This design was run with modified .lib files in place of the original ASAP7 PDK's. Gate delays, capacitances and power were changed (see the excerpt below), so these are not the results of the original ASAP7. The PDK's .lef, .gds and wire RC files are unchanged.

[src/rtl/mul_pkg.sv]
// Shared opcode encodings and the S1 payload layout for the pipelined multiply unit.
package mul_pkg;

  localparam int MUL_XLEN  = 32;
  localparam int MUL_TAG_W = 5;

  localparam logic [1:0] OP_MUL    = 2'b00;
  localparam logic [1:0] OP_MULH   = 2'b01;
  localparam logic [1:0] OP_MULHSU = 2'b10;
  localparam logic [1:0] OP_MULHU  = 2'b11;

  // Operands are widened by one bit so every RV32M signedness mix fits a signed multiply.
  typedef struct packed {
    logic [1:0]                op;
    logic signed [MUL_XLEN:0]  a_ext;
    logic signed [MUL_XLEN:0]  b_ext;
    logic [MUL_TAG_W-1:0]      tag;
  } s1_payload_t;

endpackage

[src/rtl/mul_sext_core.sv]
// Combinational signed WxW multiplier producing the full 2W-bit product.
module mul_sext_core #(
  parameter int W = 33
) (
  input  logic signed [W-1:0]   a,
  input  logic signed [W-1:0]   b,
  output logic signed [2*W-1:0] prod
);

  logic signed [2*W-1:0] a_wide;
  logic signed [2*W-1:0] b_wide;

  assign a_wide = {{W{a[W-1]}}, a};
  assign b_wide = {{W{b[W-1]}}, b};
  assign prod   = a_wide * b_wide;

endmodule

[src/rtl/mul_pipe_unit.sv]
// Two-stage RV32M multiply unit: S1 captures sign-extended operands, S2 holds the selected product half.
module mul_pipe_unit
  import mul_pkg::*;
#(
  parameter int XLEN  = MUL_XLEN,
  parameter int TAG_W = MUL_TAG_W
) (
  input  logic             clk,
  input  logic             rst,
  input  logic             flush,
  input  logic             in_valid,
  output logic             in_ready,
  input  logic [1:0]       in_op,
  input  logic [XLEN-1:0]  in_a,
  input  logic [XLEN-1:0]  in_b,
  input  logic [TAG_W-1:0] in_tag,
  output logic             out_valid,
  input  logic             out_ready,
  output logic [XLEN-1:0]  out_result,
  output logic [TAG_W-1:0] out_tag
);

  localparam int W = XLEN + 1;

  s1_payload_t           pl_p0;
  s1_payload_t           pl_p1;
  logic                  vld_p1;
  logic                  vld_p2;
  logic [XLEN-1:0]       result_p2;
  logic [TAG_W-1:0]      tag_p2;
  logic signed [2*W-1:0] prod_p1;
  logic                  s2_free;
  logic                  accept;
  logic                  adv;
  logic                  unused_prod_hi;

  function automatic logic [XLEN-1:0] sel_half(input logic [1:0] op,
                                               input logic signed [2*W-1:0] p);
    return (op == OP_MUL) ? p[XLEN-1:0] : p[2*XLEN-1:XLEN];
  endfunction

  assign s2_free  = !vld_p2 || out_ready;
  assign in_ready = !flush && (!vld_p1 || s2_free);
  assign accept   = in_valid && in_ready;
  assign adv      = vld_p1 && s2_free && !flush;

  // MULHU treats rs1 as unsigned; only MUL/MULH treat rs2 as signed.
  always_comb begin
    pl_p0       = '0;
    pl_p0.op    = in_op;
    pl_p0.tag   = in_tag;
    pl_p0.a_ext = {(in_op != OP_MULHU) && in_a[XLEN-1], in_a};
    pl_p0.b_ext = {((in_op == OP_MUL) || (in_op == OP_MULH)) && in_b[XLEN-1], in_b};
  end

  // ---- S1 -> S2: multiplier core ----
  mul_sext_core #(.W(W)) u_core (
    .a    (pl_p1.a_ext),
    .b    (pl_p1.b_ext),
    .prod (prod_p1)
  );

  assign unused_prod_hi = ^prod_p1[2*W-1:2*XLEN];

  always_ff @(posedge clk or posedge rst) begin
    if (rst) begin
      vld_p1    <= 1'b0;
      vld_p2    <= 1'b0;
      pl_p1     <= '0;
      result_p2 <= '0;
      tag_p2    <= '0;
    end else begin
      if (flush) begin
        vld_p1 <= 1'b0;
        vld_p2 <= 1'b0;
      end else begin
        if (accept)
          vld_p1 <= 1'b1;
        else if (adv)
          vld_p1 <= 1'b0;
        if (s2_free)
          vld_p2 <= vld_p1;
      end
      if (accept)
        pl_p1 <= pl_p0;
      if (adv) begin
        result_p2 <= sel_half(pl_p1.op, prod_p1);
        tag_p2    <= pl_p1.tag;
      end
    end
  end

  // ---- S2: output register ----
  assign out_valid  = vld_p2;
  assign out_result = result_p2;
  assign out_tag    = tag_p2;

endmodule

[config.mk]
export PLATFORM = asap7
export DESIGN_NAME = mul_pipe_unit
export DESIGN_NICKNAME = d
export VERILOG_FILES = /design/src/rtl/mul_pkg.sv /design/src/rtl/mul_sext_core.sv /design/src/rtl/mul_pipe_unit.sv
export SDC_FILE = /design/constraint.sdc
export NUM_CORES = 2
export LEC_CHECK = 0
export BUFFER_PORTS_ARGS = -buffer_cell BUFx2_ASAP7_75t_R
export CAP_MARGIN = 15
export CELL_PAD_IN_SITES_DETAIL_PLACEMENT = 0
export CELL_PAD_IN_SITES_GLOBAL_PLACEMENT = 1
export CORE_MARGIN = 2
export CORE_UTILIZATION = 48
export CORNER = TC
export CTS_BUF_LIST = BUFx4_ASAP7_75t_R BUFx8_ASAP7_75t_R
export CTS_CLUSTER_SIZE = 8
export DETAILED_ROUTE_END_ITERATION = 10
export HOLD_SLACK_MARGIN = 12.0
export PLACE_DENSITY = 0.83
export SLEW_MARGIN = 20
export SYNTH_ARGS = -nofsm -noshare
export SYNTH_HDL_FRONTEND = slang
export SYNTH_SLANG_ARGS = --single-unit
export TC_NLDM_LIB_FILES = /design/modified/asap7sc7p5t_AO_RVT_TT_nldm_211120.lib /design/modified/asap7sc7p5t_INVBUF_RVT_TT_nldm_220122.lib /design/modified/asap7sc7p5t_OA_RVT_TT_nldm_211120.lib /design/modified/asap7sc7p5t_SIMPLE_RVT_TT_nldm_211120.lib /design/modified/asap7sc7p5t_SEQ_RVT_TT_nldm_220123.lib
[constraint.sdc]
# times in ps, capacitances in fF
create_clock -name clk -period 1485 [get_ports clk]
set_input_delay 0 -clock clk [delete_from_list [all_inputs] [get_ports clk]]
set_output_delay 0 -clock clk [all_outputs]
set_load 0.5 [all_outputs]
[asap7_excerpts/config.mk]
# Some lines of asap7/config.mk
# A value set with ?= is a default, which the design's own settings replace.
export DONT_USE_CELLS          = *x1p*_ASAP7* *xp*_ASAP7*
export DONT_USE_CELLS          += SDF* ICG*
export IO_PLACER_H             ?= M4
export IO_PLACER_V             ?= M5
export MIN_ROUTING_LAYER       ?= M2
export MIN_CLK_ROUTING_LAYER   ?= M4
export MAX_ROUTING_LAYER       ?= M7
[asap7_excerpts/tech.lef]
# Some lines of asap7/lef/asap7_tech_1x_201209.lef
LAYER M1
  TYPE ROUTING ;
  DIRECTION VERTICAL ;
  PITCH 0.036 ;
  WIDTH 0.018 ;
END M1
LAYER M2
  TYPE ROUTING ;
  DIRECTION HORIZONTAL ;
  WIDTH 0.018 ;
  PITCH 0.045 0.036 ;
END M2
LAYER M3
  TYPE ROUTING ;
  DIRECTION VERTICAL ;
  PITCH 0.036 ;
  WIDTH 0.018 ;
END M3
LAYER M4
  TYPE ROUTING ;
  DIRECTION HORIZONTAL ;
  PITCH 0.048 ;
  WIDTH 0.024 ;
END M4
LAYER M5
  TYPE ROUTING ;
  DIRECTION VERTICAL ;
  PITCH 0.048 ;
  WIDTH 0.024 ;
END M5
LAYER M6
  TYPE ROUTING ;
  DIRECTION HORIZONTAL ;
  PITCH 0.064 ;
  WIDTH 0.032 ;
END M6
LAYER M7
  TYPE ROUTING ;
  DIRECTION VERTICAL ;
  PITCH 0.064 ;
  WIDTH 0.032 ;
  TYPE ROUTING ;
  DIRECTION VERTICAL ;
END M7
# Some lines of asap7/lef/asap7sc7p5t_28_R_1x_220121a.lef
SITE asap7sc7p5t
  CLASS CORE ;
  SIZE 0.054 BY 0.270 ;
END asap7sc7p5t
[asap7_excerpts/setRC.tcl]
# Some lines of asap7/setRC.tcl
# Resistance in kohm and capacitance in fF, per um of wire. Final timing uses extracted values instead.
set_layer_rc -layer M2 -resistance 4.62311E-02 -capacitance 1.84542E-01
set_layer_rc -layer M3 -resistance 3.63251E-02 -capacitance 1.53955E-01
set_layer_rc -layer M4 -resistance 2.03083E-02 -capacitance 1.89434E-01
set_layer_rc -layer M5 -resistance 1.93005E-02 -capacitance 1.71593E-01
set_layer_rc -layer M6 -resistance 1.18619E-02 -capacitance 1.76146E-01
set_layer_rc -layer M7 -resistance 1.25311E-02 -capacitance 1.47030E-01
set_wire_rc -signal -resistance 3.23151E-02 -capacitance 1.73323E-01
set_wire_rc -clock -resistance 5.13971E-02 -capacitance 1.44549E-01
[asap7_excerpts/modified/cells.lib]
/* modified .lib (not the original values) */
/* An excerpt, not the whole library; the values are the modified ones that the flow read. Cells:
   for some kinds of gate, the type with the most total area after synthesis. It also covers part of
   the worst setup path after synthesis. Delay tables are given for some arcs of that path, cut to
   the rows and columns near its slews and loads. Of an arc's conditions, only those that set its
   delay on the path are kept. Further tables are examples, with their first few index points only.
   Units and nominal conditions, the same in each file, are given once. Other cells, attributes and
   tables are omitted. */
/* /design/modified/asap7sc7p5t_AO_RVT_TT_nldm_211120.lib (modified) */
library (asap7sc7p5t_AO_RVT_TT_nldm_211120) {
  delay_model : table_lookup;
  capacitive_load_unit (1,ff);
  leakage_power_unit : "1pW";
  time_unit : "1ps";
  voltage_unit : "1V";
  nom_voltage : 0.7;
  lu_table_template (delay_template_7x7_x1) {
    variable_1 : input_net_transition;
    variable_2 : total_output_net_capacitance;
  }
  cell (AO21x1_ASAP7_75t_R) {
    area : 0.08748;
    leakage_power () {
      value : 121.333;
    }
    pin (Y) {
      direction : output;
      function : "(A1 * A2) + (B)";
      timing () {
        related_pin : "B";
        timing_sense : positive_unate;
        timing_type : combinational;
        when : "(!A1 * A2)";
        cell_rise (delay_template_7x7_x1) {
          index_1 ("5, 10");
          index_2 ("0.72, 1.44");
          values ( \
            "8.66338, 10.6067", \
            "9.7742, 11.7213" \
          );
        }
      }
    }
    pin (A1) {
      direction : input;
      capacitance : 0.405898;
    }
    pin (A2) {
      direction : input;
      capacitance : 0.416115;
    }
    pin (B) {
      direction : input;
      capacitance : 0.416638;
    }
  }
}
/* /design/modified/asap7sc7p5t_INVBUF_RVT_TT_nldm_220122.lib (modified) */
library (asap7sc7p5t_INVBUF_RVT_TT_nldm_211120) {
  lu_table_template (delay_template_7x7_x1) {
    variable_1 : input_net_transition;
    variable_2 : total_output_net_capacitance;
  }
  power_lut_template (power_template_7x7_x1) {
    variable_1 : input_transition_time;
    variable_2 : total_output_net_capacitance;
  }
  cell (BUFx2_ASAP7_75t_R) {
    area : 0.0729;
    leakage_power () {
      value : 133.697;
    }
    pin (Y) {
      direction : output;
      function : "A";
      timing () {
        related_pin : "A";
        timing_sense : positive_unate;
        timing_type : combinational;
        cell_fall (delay_template_7x7_x1) {
          index_1 ("20, 40");
          index_2 ("5.76, 11.52");
          values ( \
            "32.3357, 42.2142", \
            "39.0928, 48.9076" \
          );
        }
      }
    }
    pin (A) {
      direction : input;
      capacitance : 0.587707;
    }
  }
  cell (INVx1_ASAP7_75t_R) {
    area : 0.04374;
    leakage_power () {
      value : 41.4386;
    }
    pin (Y) {
      direction : output;
      function : "!A";
      timing () {
        related_pin : "A";
        timing_sense : negative_unate;
        timing_type : combinational;
        cell_rise (delay_template_7x7_x1) {
          index_1 ("10, 20, 40, 80, 160");
          index_2 ("0.72, 1.44, 2.88, 5.76, 11.52, 23.04, 46.08");
          values ( \
            "7.13348, 9.52504, 14.1966, 23.5652, 42.182, 79.3547, 153.771", \
            "9.50642, 12.5203, 17.355, 26.6151, 45.1343, 82.4149, 156.744", \
            "12.8657, 16.9729, 23.1536, 32.7688, 51.2607, 88.3944, 163.009", \
            "17.2887, 23.0611, 31.7674, 44.5421, 63.9216, 100.885, 175.083", \
            "23.4235, 31.4099, 43.51, 61.3121, 87.002, 126.286, 199.874" \
          );
        }
      }
      internal_power () {
        related_pin : "A";
        rise_power (power_template_7x7_x1) {
          index_1 ("5, 10, 20");
          index_2 ("0.72, 1.44");
          values ( \
            "0.179932, 0.18464", \
            "0.172031, 0.176472", \
            "0.16926, 0.172068" \
          );
        }
      }
    }
    pin (A) {
      direction : input;
      capacitance : 0.681921;
    }
  }
}
/* /design/modified/asap7sc7p5t_OA_RVT_TT_nldm_211120.lib (modified) */
library (asap7sc7p5t_OA_RVT_TT_nldm_211120) {
  lu_table_template (delay_template_7x7_x1) {
    variable_1 : input_net_transition;
    variable_2 : total_output_net_capacitance;
  }
  cell (OA21x2_ASAP7_75t_R) {
    area : 0.10206;
    leakage_power () {
      value : 163.596;
    }
    pin (Y) {
      direction : output;
      function : "(A1 * B) + (A2 * B)";
    }
    pin (A1) {
      direction : input;
      capacitance : 0.416013;
    }
    pin (A2) {
      direction : input;
      capacitance : 0.438668;
    }
    pin (B) {
      direction : input;
      capacitance : 0.42949;
    }
  }
  cell (OAI21x1_ASAP7_75t_R) {
    area : 0.11664;
    pin (Y) {
      direction : output;
      function : "(!A1 * !A2) + (!B)";
      timing () {
        related_pin : "A2";
        timing_sense : negative_unate;
        timing_type : combinational;
        cell_fall (delay_template_7x7_x1) {
          index_1 ("20, 40");
          index_2 ("1.44, 2.88");
          values ( \
            "14.5779, 19.2806", \
            "18.2908, 23.7335" \
          );
        }
      }
    }
    pin (A1) {
      direction : input;
      capacitance : 0.8343;
    }
    pin (A2) {
      direction : input;
      capacitance : 0.714373;
    }
    pin (B) {
      direction : input;
      capacitance : 0.938018;
    }
  }
}
/* /design/modified/asap7sc7p5t_SIMPLE_RVT_TT_nldm_211120.lib (modified) */
library (asap7sc7p5t_SIMPLE_RVT_TT_nldm_211120) {
  lu_table_template (delay_template_7x7_x1) {
    variable_1 : input_net_transition;
    variable_2 : total_output_net_capacitance;
  }
  power_lut_template (power_template_7x7_x1) {
    variable_1 : input_transition_time;
    variable_2 : total_output_net_capacitance;
  }
  cell (AND2x2_ASAP7_75t_R) {
    area : 0.08748;
    leakage_power () {
      value : 85.378;
    }
    pin (Y) {
      direction : output;
      function : "(A * B)";
    }
    pin (A) {
      direction : input;
      capacitance : 0.362494;
    }
    pin (B) {
      direction : input;
      capacitance : 0.394741;
    }
  }
  cell (AND4x1_ASAP7_75t_R) {
    area : 0.10206;
    pin (Y) {
      direction : output;
      function : "(A * B * C * D)";
      timing () {
        related_pin : "B";
        timing_sense : positive_unate;
        timing_type : combinational;
        cell_fall (delay_template_7x7_x1) {
          index_1 ("5, 10");
          index_2 ("0.72, 1.44, 2.88");
          values ( \
            "11.7902, 13.9285, 17.8367", \
            "13.2877, 15.4378, 19.3558" \
          );
        }
      }
    }
    pin (A) {
      direction : input;
      capacitance : 0.445965;
    }
    pin (B) {
      direction : input;
      capacitance : 0.414391;
    }
    pin (C) {
      direction : input;
      capacitance : 0.411978;
    }
    pin (D) {
      direction : input;
      capacitance : 0.425834;
    }
  }
  cell (FAx1_ASAP7_75t_R) {
    area : 0.20412;
    leakage_power () {
      value : 241.895;
    }
    pin (CON) {
      direction : output;
      function : "(!A * !B) + (!A * !CI) + (!B * !CI)";
      internal_power () {
        related_pin : "CI";
        when : "(!A * B)";
        rise_power (power_template_7x7_x1) {
          index_1 ("5, 10");
          index_2 ("0.72, 1.44");
          values ( \
            "0.290709, 0.291838", \
            "0.288653, 0.289647" \
          );
        }
      }
    }
    pin (SN) {
      direction : output;
      function : "(A * B * !CI) + (A * !B * CI) + (!A * B * CI) + (!A * !B * !CI)";
      timing () {
        related_pin : "CON";
        timing_sense : negative_unate;
        timing_type : combinational_rise;
        when : "(!A * !B * CI)";
        cell_rise (delay_template_7x7_x1) {
          index_1 ("40, 80, 160");
          index_2 ("0.72, 1.44");
          values ( \
            "18.896, 23.7522", \
            "24.9473, 31.7609", \
            "33.1309, 42.2002" \
          );
        }
      }
    }
    pin (A) {
      direction : input;
      capacitance : 1.8635;
    }
    pin (B) {
      direction : input;
      capacitance : 2.03664;
    }
    pin (CI) {
      direction : input;
      capacitance : 1.52435;
    }
  }
  cell (NAND2x1_ASAP7_75t_R) {
    area : 0.08748;
    leakage_power () {
      value : 91.2355;
    }
    pin (Y) {
      direction : output;
      function : "(!A) + (!B)";
      timing () {
        related_pin : "B";
        timing_sense : negative_unate;
        timing_type : combinational;
        cell_rise (delay_template_7x7_x1) {
          index_1 ("10, 20");
          index_2 ("1.44, 2.88");
          values ( \
            "12.7735, 18.471", \
            "16.2765, 21.972" \
          );
        }
      }
    }
    pin (A) {
      direction : input;
      capacitance : 0.950576;
    }
    pin (B) {
      direction : input;
      capacitance : 0.950718;
    }
  }
  cell (NOR2x1_ASAP7_75t_R) {
    area : 0.08748;
    leakage_power () {
      value : 89.4485;
    }
    pin (Y) {
      direction : output;
      function : "(!A * !B)";
      timing () {
        related_pin : "A";
        timing_sense : negative_unate;
        timing_type : combinational;
        cell_rise (delay_template_7x7_x1) {
          index_1 ("5, 10");
          index_2 ("0.72, 1.44");
          values ( \
            "6.07748, 7.91469", \
            "7.06208, 8.91379" \
          );
        }
      }
      internal_power () {
        related_pin : "B";
        rise_power (power_template_7x7_x1) {
          index_1 ("5, 10, 20");
          index_2 ("0.72, 1.44");
          values ( \
            "0.287382, 0.293014", \
            "0.278271, 0.286937", \
            "0.272015, 0.276633" \
          );
        }
      }
    }
    pin (A) {
      direction : input;
      capacitance : 0.871183;
    }
    pin (B) {
      direction : input;
      capacitance : 0.884947;
    }
  }
  cell (OR2x2_ASAP7_75t_R) {
    area : 0.08748;
    leakage_power () {
      value : 108.134;
    }
    pin (Y) {
      direction : output;
      function : "(A) + (B)";
    }
    pin (A) {
      direction : input;
      capacitance : 0.567523;
    }
    pin (B) {
      direction : input;
      capacitance : 0.583256;
    }
  }
  cell (OR3x1_ASAP7_75t_R) {
    area : 0.08748;
    pin (Y) {
      direction : output;
      function : "(A) + (B) + (C)";
      timing () {
        related_pin : "B";
        timing_sense : positive_unate;
        timing_type : combinational;
        cell_fall (delay_template_7x7_x1) {
          index_1 ("20, 40");
          index_2 ("0.72, 1.44");
          values ( \
            "25.3922, 28.3336", \
            "29.066, 32.0433" \
          );
        }
      }
    }
    pin (A) {
      direction : input;
      capacitance : 0.66249;
    }
    pin (B) {
      direction : input;
      capacitance : 0.619429;
    }
    pin (C) {
      direction : input;
      capacitance : 0.61975;
    }
  }
  cell (TIEHIx1_ASAP7_75t_R) {
    area : 0.04374;
    leakage_power () {
      value : 0.68393;
    }
    pin (H) {
      direction : output;
      function : "1";
    }
  }
  cell (XNOR2x2_ASAP7_75t_R) {
    area : 0.16038;
    leakage_power () {
      value : 219.979;
    }
    pin (Y) {
      direction : output;
      function : "(A * B) + (!A * !B)";
      timing () {
        related_pin : "B";
        timing_sense : negative_unate;
        timing_type : combinational;
        when : "!A";
        cell_rise (delay_template_7x7_x1) {
          index_1 ("10, 20, 40, 80");
          index_2 ("1.44, 2.88, 5.76");
          values ( \
            "21.7083, 24.103, 28.4888", \
            "23.8872, 26.3, 30.6868", \
            "27.4984, 29.909, 34.2939", \
            "32.4895, 34.9055, 39.2625" \
          );
        }
      }
    }
    pin (A) {
      direction : input;
      capacitance : 0.894843;
    }
    pin (B) {
      direction : input;
      capacitance : 0.86512;
    }
  }
}
/* /design/modified/asap7sc7p5t_SEQ_RVT_TT_nldm_220123.lib (modified) */
library (asap7sc7p5t_SEQ_RVT_TT_nldm_220123) {
  lu_table_template (delay_template_7x7) {
    variable_1 : input_net_transition;
    variable_2 : total_output_net_capacitance;
  }
  cell (DFFASRHQNx1_ASAP7_75t_R) {
    area : 0.37908;
    leakage_power () {
      value : 167.362;
    }
    pin (QN) {
      direction : output;
      function : "IQN";
      timing () {
        related_pin : "CLK";
        timing_sense : non_unate;
        timing_type : rising_edge;
        cell_fall (delay_template_7x7) {
          index_1 ("5, 10, 20");
          index_2 ("2.88, 5.76");
          values ( \
            "43.0183, 51.613", \
            "44.1251, 52.7197", \
            "46.276, 54.8721" \
          );
        }
      }
    }
    pin (CLK) {
      direction : input;
      capacitance : 0.384206;
    }
    pin (D) {
      direction : input;
      capacitance : 0.466194;
    }
    pin (RESETN) {
      direction : input;
      capacitance : 0.614026;
    }
    pin (SETN) {
      direction : input;
      capacitance : 0.895944;
    }
    ff (IQN,IQNN) {
      clear : "!SETN";
      clocked_on : "CLK";
      next_state : "!D";
      preset : "!RESETN";
    }
  }
}
Results with the modified .lib:
==> Use of the excerpt's cells after synthesis <==
{ "synth_cell_usage": {"columns": ["cell_type", "count", "area_um2"], "rows": [
  ["FAx1", 1081, 220.654],
  ["NOR2x1", 1064, 93.079],
  ["INVx1", 1940, 84.856],
  ["DFFASRHQNx1", 112, 42.457],
  ["XNOR2x2", 203, 32.557],
  ["BUFx2", 410, 29.889],
  ["OA21x2", 155, 15.819],
  ["OR2x2", 151, 13.209],
  ["NAND2x1", 130, 11.372],
  ["AND2x2", 84, 7.348],
  ["AO21x1", 80, 6.998],
  ["OR3x1", 61, 5.336],
  ["OAI21x1", 18, 2.100],
  ["AND4x1", 8, 0.816],
  ["TIEHIx1", 1, 0.044],
  ["other types (20)", 335, 46.423],
  ["all cells", 5833, 612.958]
]} }

==> Cell delays on the worst setup path before layout <==
OpenSTA, ideal clock, no wires.
{ "synth_launch": {"path_type": "reg-to-reg", "launch_clock_arrival_ps": 0.0} }
{ "synth_path_arcs": {"columns": ["cell_type", "arc", "edge_in_out", "in_slew_ps", "fanout", "load_fF", "cell_delay_ps", "t_out_ps"], "rows": [
  ["DFFASRHQNx1", "CLK to QN", "rise to fall", 0.0, 5, 3.07, 42.5, 42.5],
  ["BUFx2", "A to Y", "fall to fall", 25.2, 10, 7.21, 36.6, 79.0],
  ["XNOR2x2", "B to Y", "fall to rise", 28.9, 2, 1.75, 26.0, 105.0],
  ["XNOR2x2", "B to Y", "rise to fall", 10.5, 1, 0.58, 24.5, 129.5],
  ["OR2x2", "B to Y", "fall to fall", 6.7, 2, 2.72, 21.5, 151.1],
  ["FAx1", "B to SN", "fall to fall", 12.9, 8, 7.91, 151.0, 302.0],
  ["INVx1", "A to Y", "fall to rise", 130.6, 4, 5.14, 51.7, 353.8],
  ["OA21x2", "A1 to Y", "rise to rise", 61.3, 1, 0.87, 36.7, 390.5],
  ["XNOR2x2", "B to Y", "rise to fall", 12.1, 2, 2.72, 28.8, 419.3],
  ["INVx1", "A to Y", "fall to rise", 13.1, 13, 25.95, 89.7, 509.0],
  ["FAx1", "B to CON", "rise to fall", 186.8, 2, 1.77, 51.5, 560.5],
  ["FAx1", "CON to SN", "fall to rise", 59.9, 1, 0.68, 21.6, 582.1],
  ["[... 7 more ...]", null, null, null, null, null, null, null],
  ["NAND2x1", "B to Y", "fall to rise", 13.0, 3, 1.74, 15.0, 843.0],
  ["OAI21x1", "A2 to Y", "rise to fall", 21.8, 3, 1.98, 16.7, 859.7],
  ["INVx1", "A to Y", "fall to rise", 20.7, 1, 0.41, 8.3, 868.0],
  ["OA21x2", "A1 to Y", "rise to rise", 8.6, 1, 0.98, 22.6, 890.6],
  ["MAJx2", "C to Y", "rise to rise", 11.1, 1, 0.41, 19.1, 909.7],
  ["AO21x1", "B to Y", "rise to rise", 8.8, 1, 0.94, 10.1, 919.8],
  ["OAI21x1", "B to Y", "rise to fall", 9.2, 3, 1.87, 13.9, 933.8],
  ["OR3x1", "B to Y", "fall to fall", 30.1, 1, 0.29, 25.5, 959.2],
  ["OA211x2", "B to Y", "fall to fall", 7.7, 1, 0.42, 35.8, 995.1],
  ["AO21x1", "B to Y", "fall to fall", 13.0, 1, 0.41, 13.6, 1008.6],
  ["AND4x1", "B to Y", "fall to fall", 5.0, 1, 0.83, 12.1, 1020.7],
  ["AOI21x1", "B to Y", "fall to rise", 7.4, 1, 0.47, 6.3, 1027.0]
]} }
{ "synth_path_end": {"arrival_ps": 1027.0, "required_time_ps": 1472.9, "slack_ps": 445.9} }

Results with the modified .lib:
==> reports/results.tsv <==
metric	value	unit
grt ovf	0	
Fin Clk Skew	9.48	ps
Max Clk Rate	0.878	GHz
Wirelength per Cell	2.19	um
slowest stage cell, crit path	FAx1	
Core Rows	131	
cell count after synthesis	5833	
Final Slew Violations	0	
die footprint	1580	um2
synth cell count leaders	1940 x INVx1, 1081 x FAx1, 1064 x NOR2x1, 410 x BUFx2, 203 x XNOR2x2	
critical path startpoint	pl_p1[11]$_DFFE_PP0P_	
Mapped Area	613	um2
most used cell, CP	INVx1	
post-synthesis register bit count	112	
Synth-to-Final Area Change	3.97	%
Synth area leader	FAx1	
Nets	7182	
setup_tns	0	ps
status	completed	
Placeable Area	1260	um2
Die Height	39.7	um
Synth Flop Type	DFFASRHQNx1	
Antenna Nets Post-Route	0	
postcts setup bufs	0	
sequential element share of the synthesized area	6.93	%
initial core utilization	48.6	%
RSZ-0062 raised after global routing	false	
vias in the first global route	40900	
RR Startpoint	pl_p1[11]$_DFFE_PP0P_	
reg2reg end	out_result[30]$_DFFE_PP0P_	
min cycle time layout	1139	ps
IO Count	115	
Slew HR	25.9	%
crit-path max FO	18	
most instantiated library cell after synthesis	INVx1	
Setup crit start kind	flop	
Final period util	76.7	%
Tot GR Track Use	11.0	%
PortBufs	114	
drt pass-1 iters	5	
root buffer cell	BUFx8	
CTS H-Tree Depth	3	
Worst-path clk slew	30	ps
Reg2Reg Depth	28	
CTS Buffer Depth	2	
Multi-input gate area	456	um2
initial DRC count	1113	
global-route wire length before repair	22.3	mm
Vias	42300	
Final Hold Vio Count	0	
largest net degree at the start of global routing	86	
crit-path max cell delay	162	ps
area share of the largest cell type after synthesis	36.0	%
layout cell share with drive strength beyond 1	22.4	%
DPL Wire Length	11.4	mm
CTS resizes	0	
CTS Buf Count	9	
Fill cells	6829	
DR vias/cell	6.65	
library cells used by synthesis	35	
clk sinks	112	
Synth Warn #	1	
CP Class	flop to flop	
RePlAce Congestion	0.623	
Die Wd	39.7	um
Worst Max-Slew Pin Slew	237	ps
critical path arrival	1196	ps
synth top area cells	FAx1 36%, NOR2x1 15%, INVx1 14%, DFFASRHQNx1 6.9%, XNOR2x2 5.3%	
clock tree from TritonCTS	built	
drc violations	0	
Async SR Flop Fraction	100	%
Clock Latency Late Sink	75	ps
Register Area	42.5	um2
crit path to	out_result[30]$_DFFE_PP0P_	
R2R Setup Slk	346	ps
max cap viols	0	
CP endpoint kind	flop	
Avg Cell Area, Syn	0.105	um2
number of diodes	0	
final WL	13.9	mm
Hold Path Class	input port to async pin	
worst path required time	1542	ps
Finish-stage setup viols	0	
==> placed cells by master, fill, tap and decap left out, types with 112 or more instances in the layout <==
| cell | n |
|---|---|
| NAND2x1 | 130 |
| INVx1 | 1939 |
| FAx1 | 1081 |
| NOR2x1 | 1064 |
| XNOR2x2 | 203 |
| BUFx2 | 412 |
| OR2x2 | 151 |
| XOR2x2 | 130 |
| DFFASRHQNx1 | 112 |
| TIEHIx1 | 112 |
| OA21x2 | 155 |
==> layer usage <==
layer,track usage (%),wire length [um]
M4,3.53,2240
M5,0.822,128
M2,28.0,4810
M6,0,10
M7,0,0
M3,21.5,6710
==> cell type report <==
type,instances,area share [%]
well taps,328,1.50
flip-flops and latches,112,6.66
clock buffers,9,0.247
tie cells,112,0.769
inverters,1940,13.3
repair buffers,481,5.76
clock inverters,7,0.259
multi-input cells,3369,71.5
==> worst max-delay path: cells and delay by family, from the launching register on <==
kind / cells / cell delay, ps
adders and majority gates: 6 / 435
buffers and inverters: 6 / 211
AOI/OAI and AO/OA: 8 / 164
xor gates and xnor gates: 4 / 129
DFF: 1 / 86
and+or+nand+nor: 4 / 79
==> through the flow <==
step | instances | area (um2) | setup WS (ps) | hold slack [ps] | utilization, %
global placement | 6043 | 612 | 365 | 15.8 | 48.5
detailed placement | 6043 | 612 | 356 | 15.9 | 48.5
finish | 6358 | 637 | 346 | 11.0 | 50.6
global route | 6358 | 637 | 296 | 14.1 | 50.6
CTS | 6357 | 637 | 351 | 14.2 | 50.5
floorplan | 5944 | 618 | 446 | -3.78 | -
==> timing repair <==
item / CTS / global route
endpoints found under the setup margin: 0 / 0
hold buffers: 298 / 0
hold endpoints to repair: 130 / 0
==> flip-flops by register name (all words and copies together) (netlist names) <==
register / flops
vld_p1: 1
pl_p1: 73
out_tag: 5
out_valid: 1
out_result: 32
==> worst min-delay path by stage <==
stage / start / endpoint / cells after the start
floorplan: flush / vld_p1$_DFFE_PP0P_ / 1
global placement: flush / vld_p1$_DFFE_PP0P_ / 2
detailed placement: flush / vld_p1$_DFFE_PP0P_ / 2
CTS: in_op[1] / pl_p1[72]$_DFFE_PP0P_ / 5
global route: in_b[16] / pl_p1[21]$_DFFE_PP0P_ / 5
finish: rst / out_tag[3]$_DFFE_PP0P_ / 4
==> logic make-up (layout without fill, tap and decap cells) <==
logic type / after synthesis / after routing / share of synthesized area [%]
buffers and inverters: 2351 / 2437 / 18.7
and+or+nand+nor: 1534 / 1534 / 22.0
adders and majority gates: 1166 / 1166 / 37.8
xor gates and xnor gates: 335 / 335 / 8.77
AOI/OAI and AO/OA: 334 / 334 / 5.74
DFF: 112 / 112 / 6.93
other: 1 / 112 / 0.00714
Power is left out: the tool's default activity adds up to more than one toggle a clock period on the data nets, which glitch-free logic cannot reach.
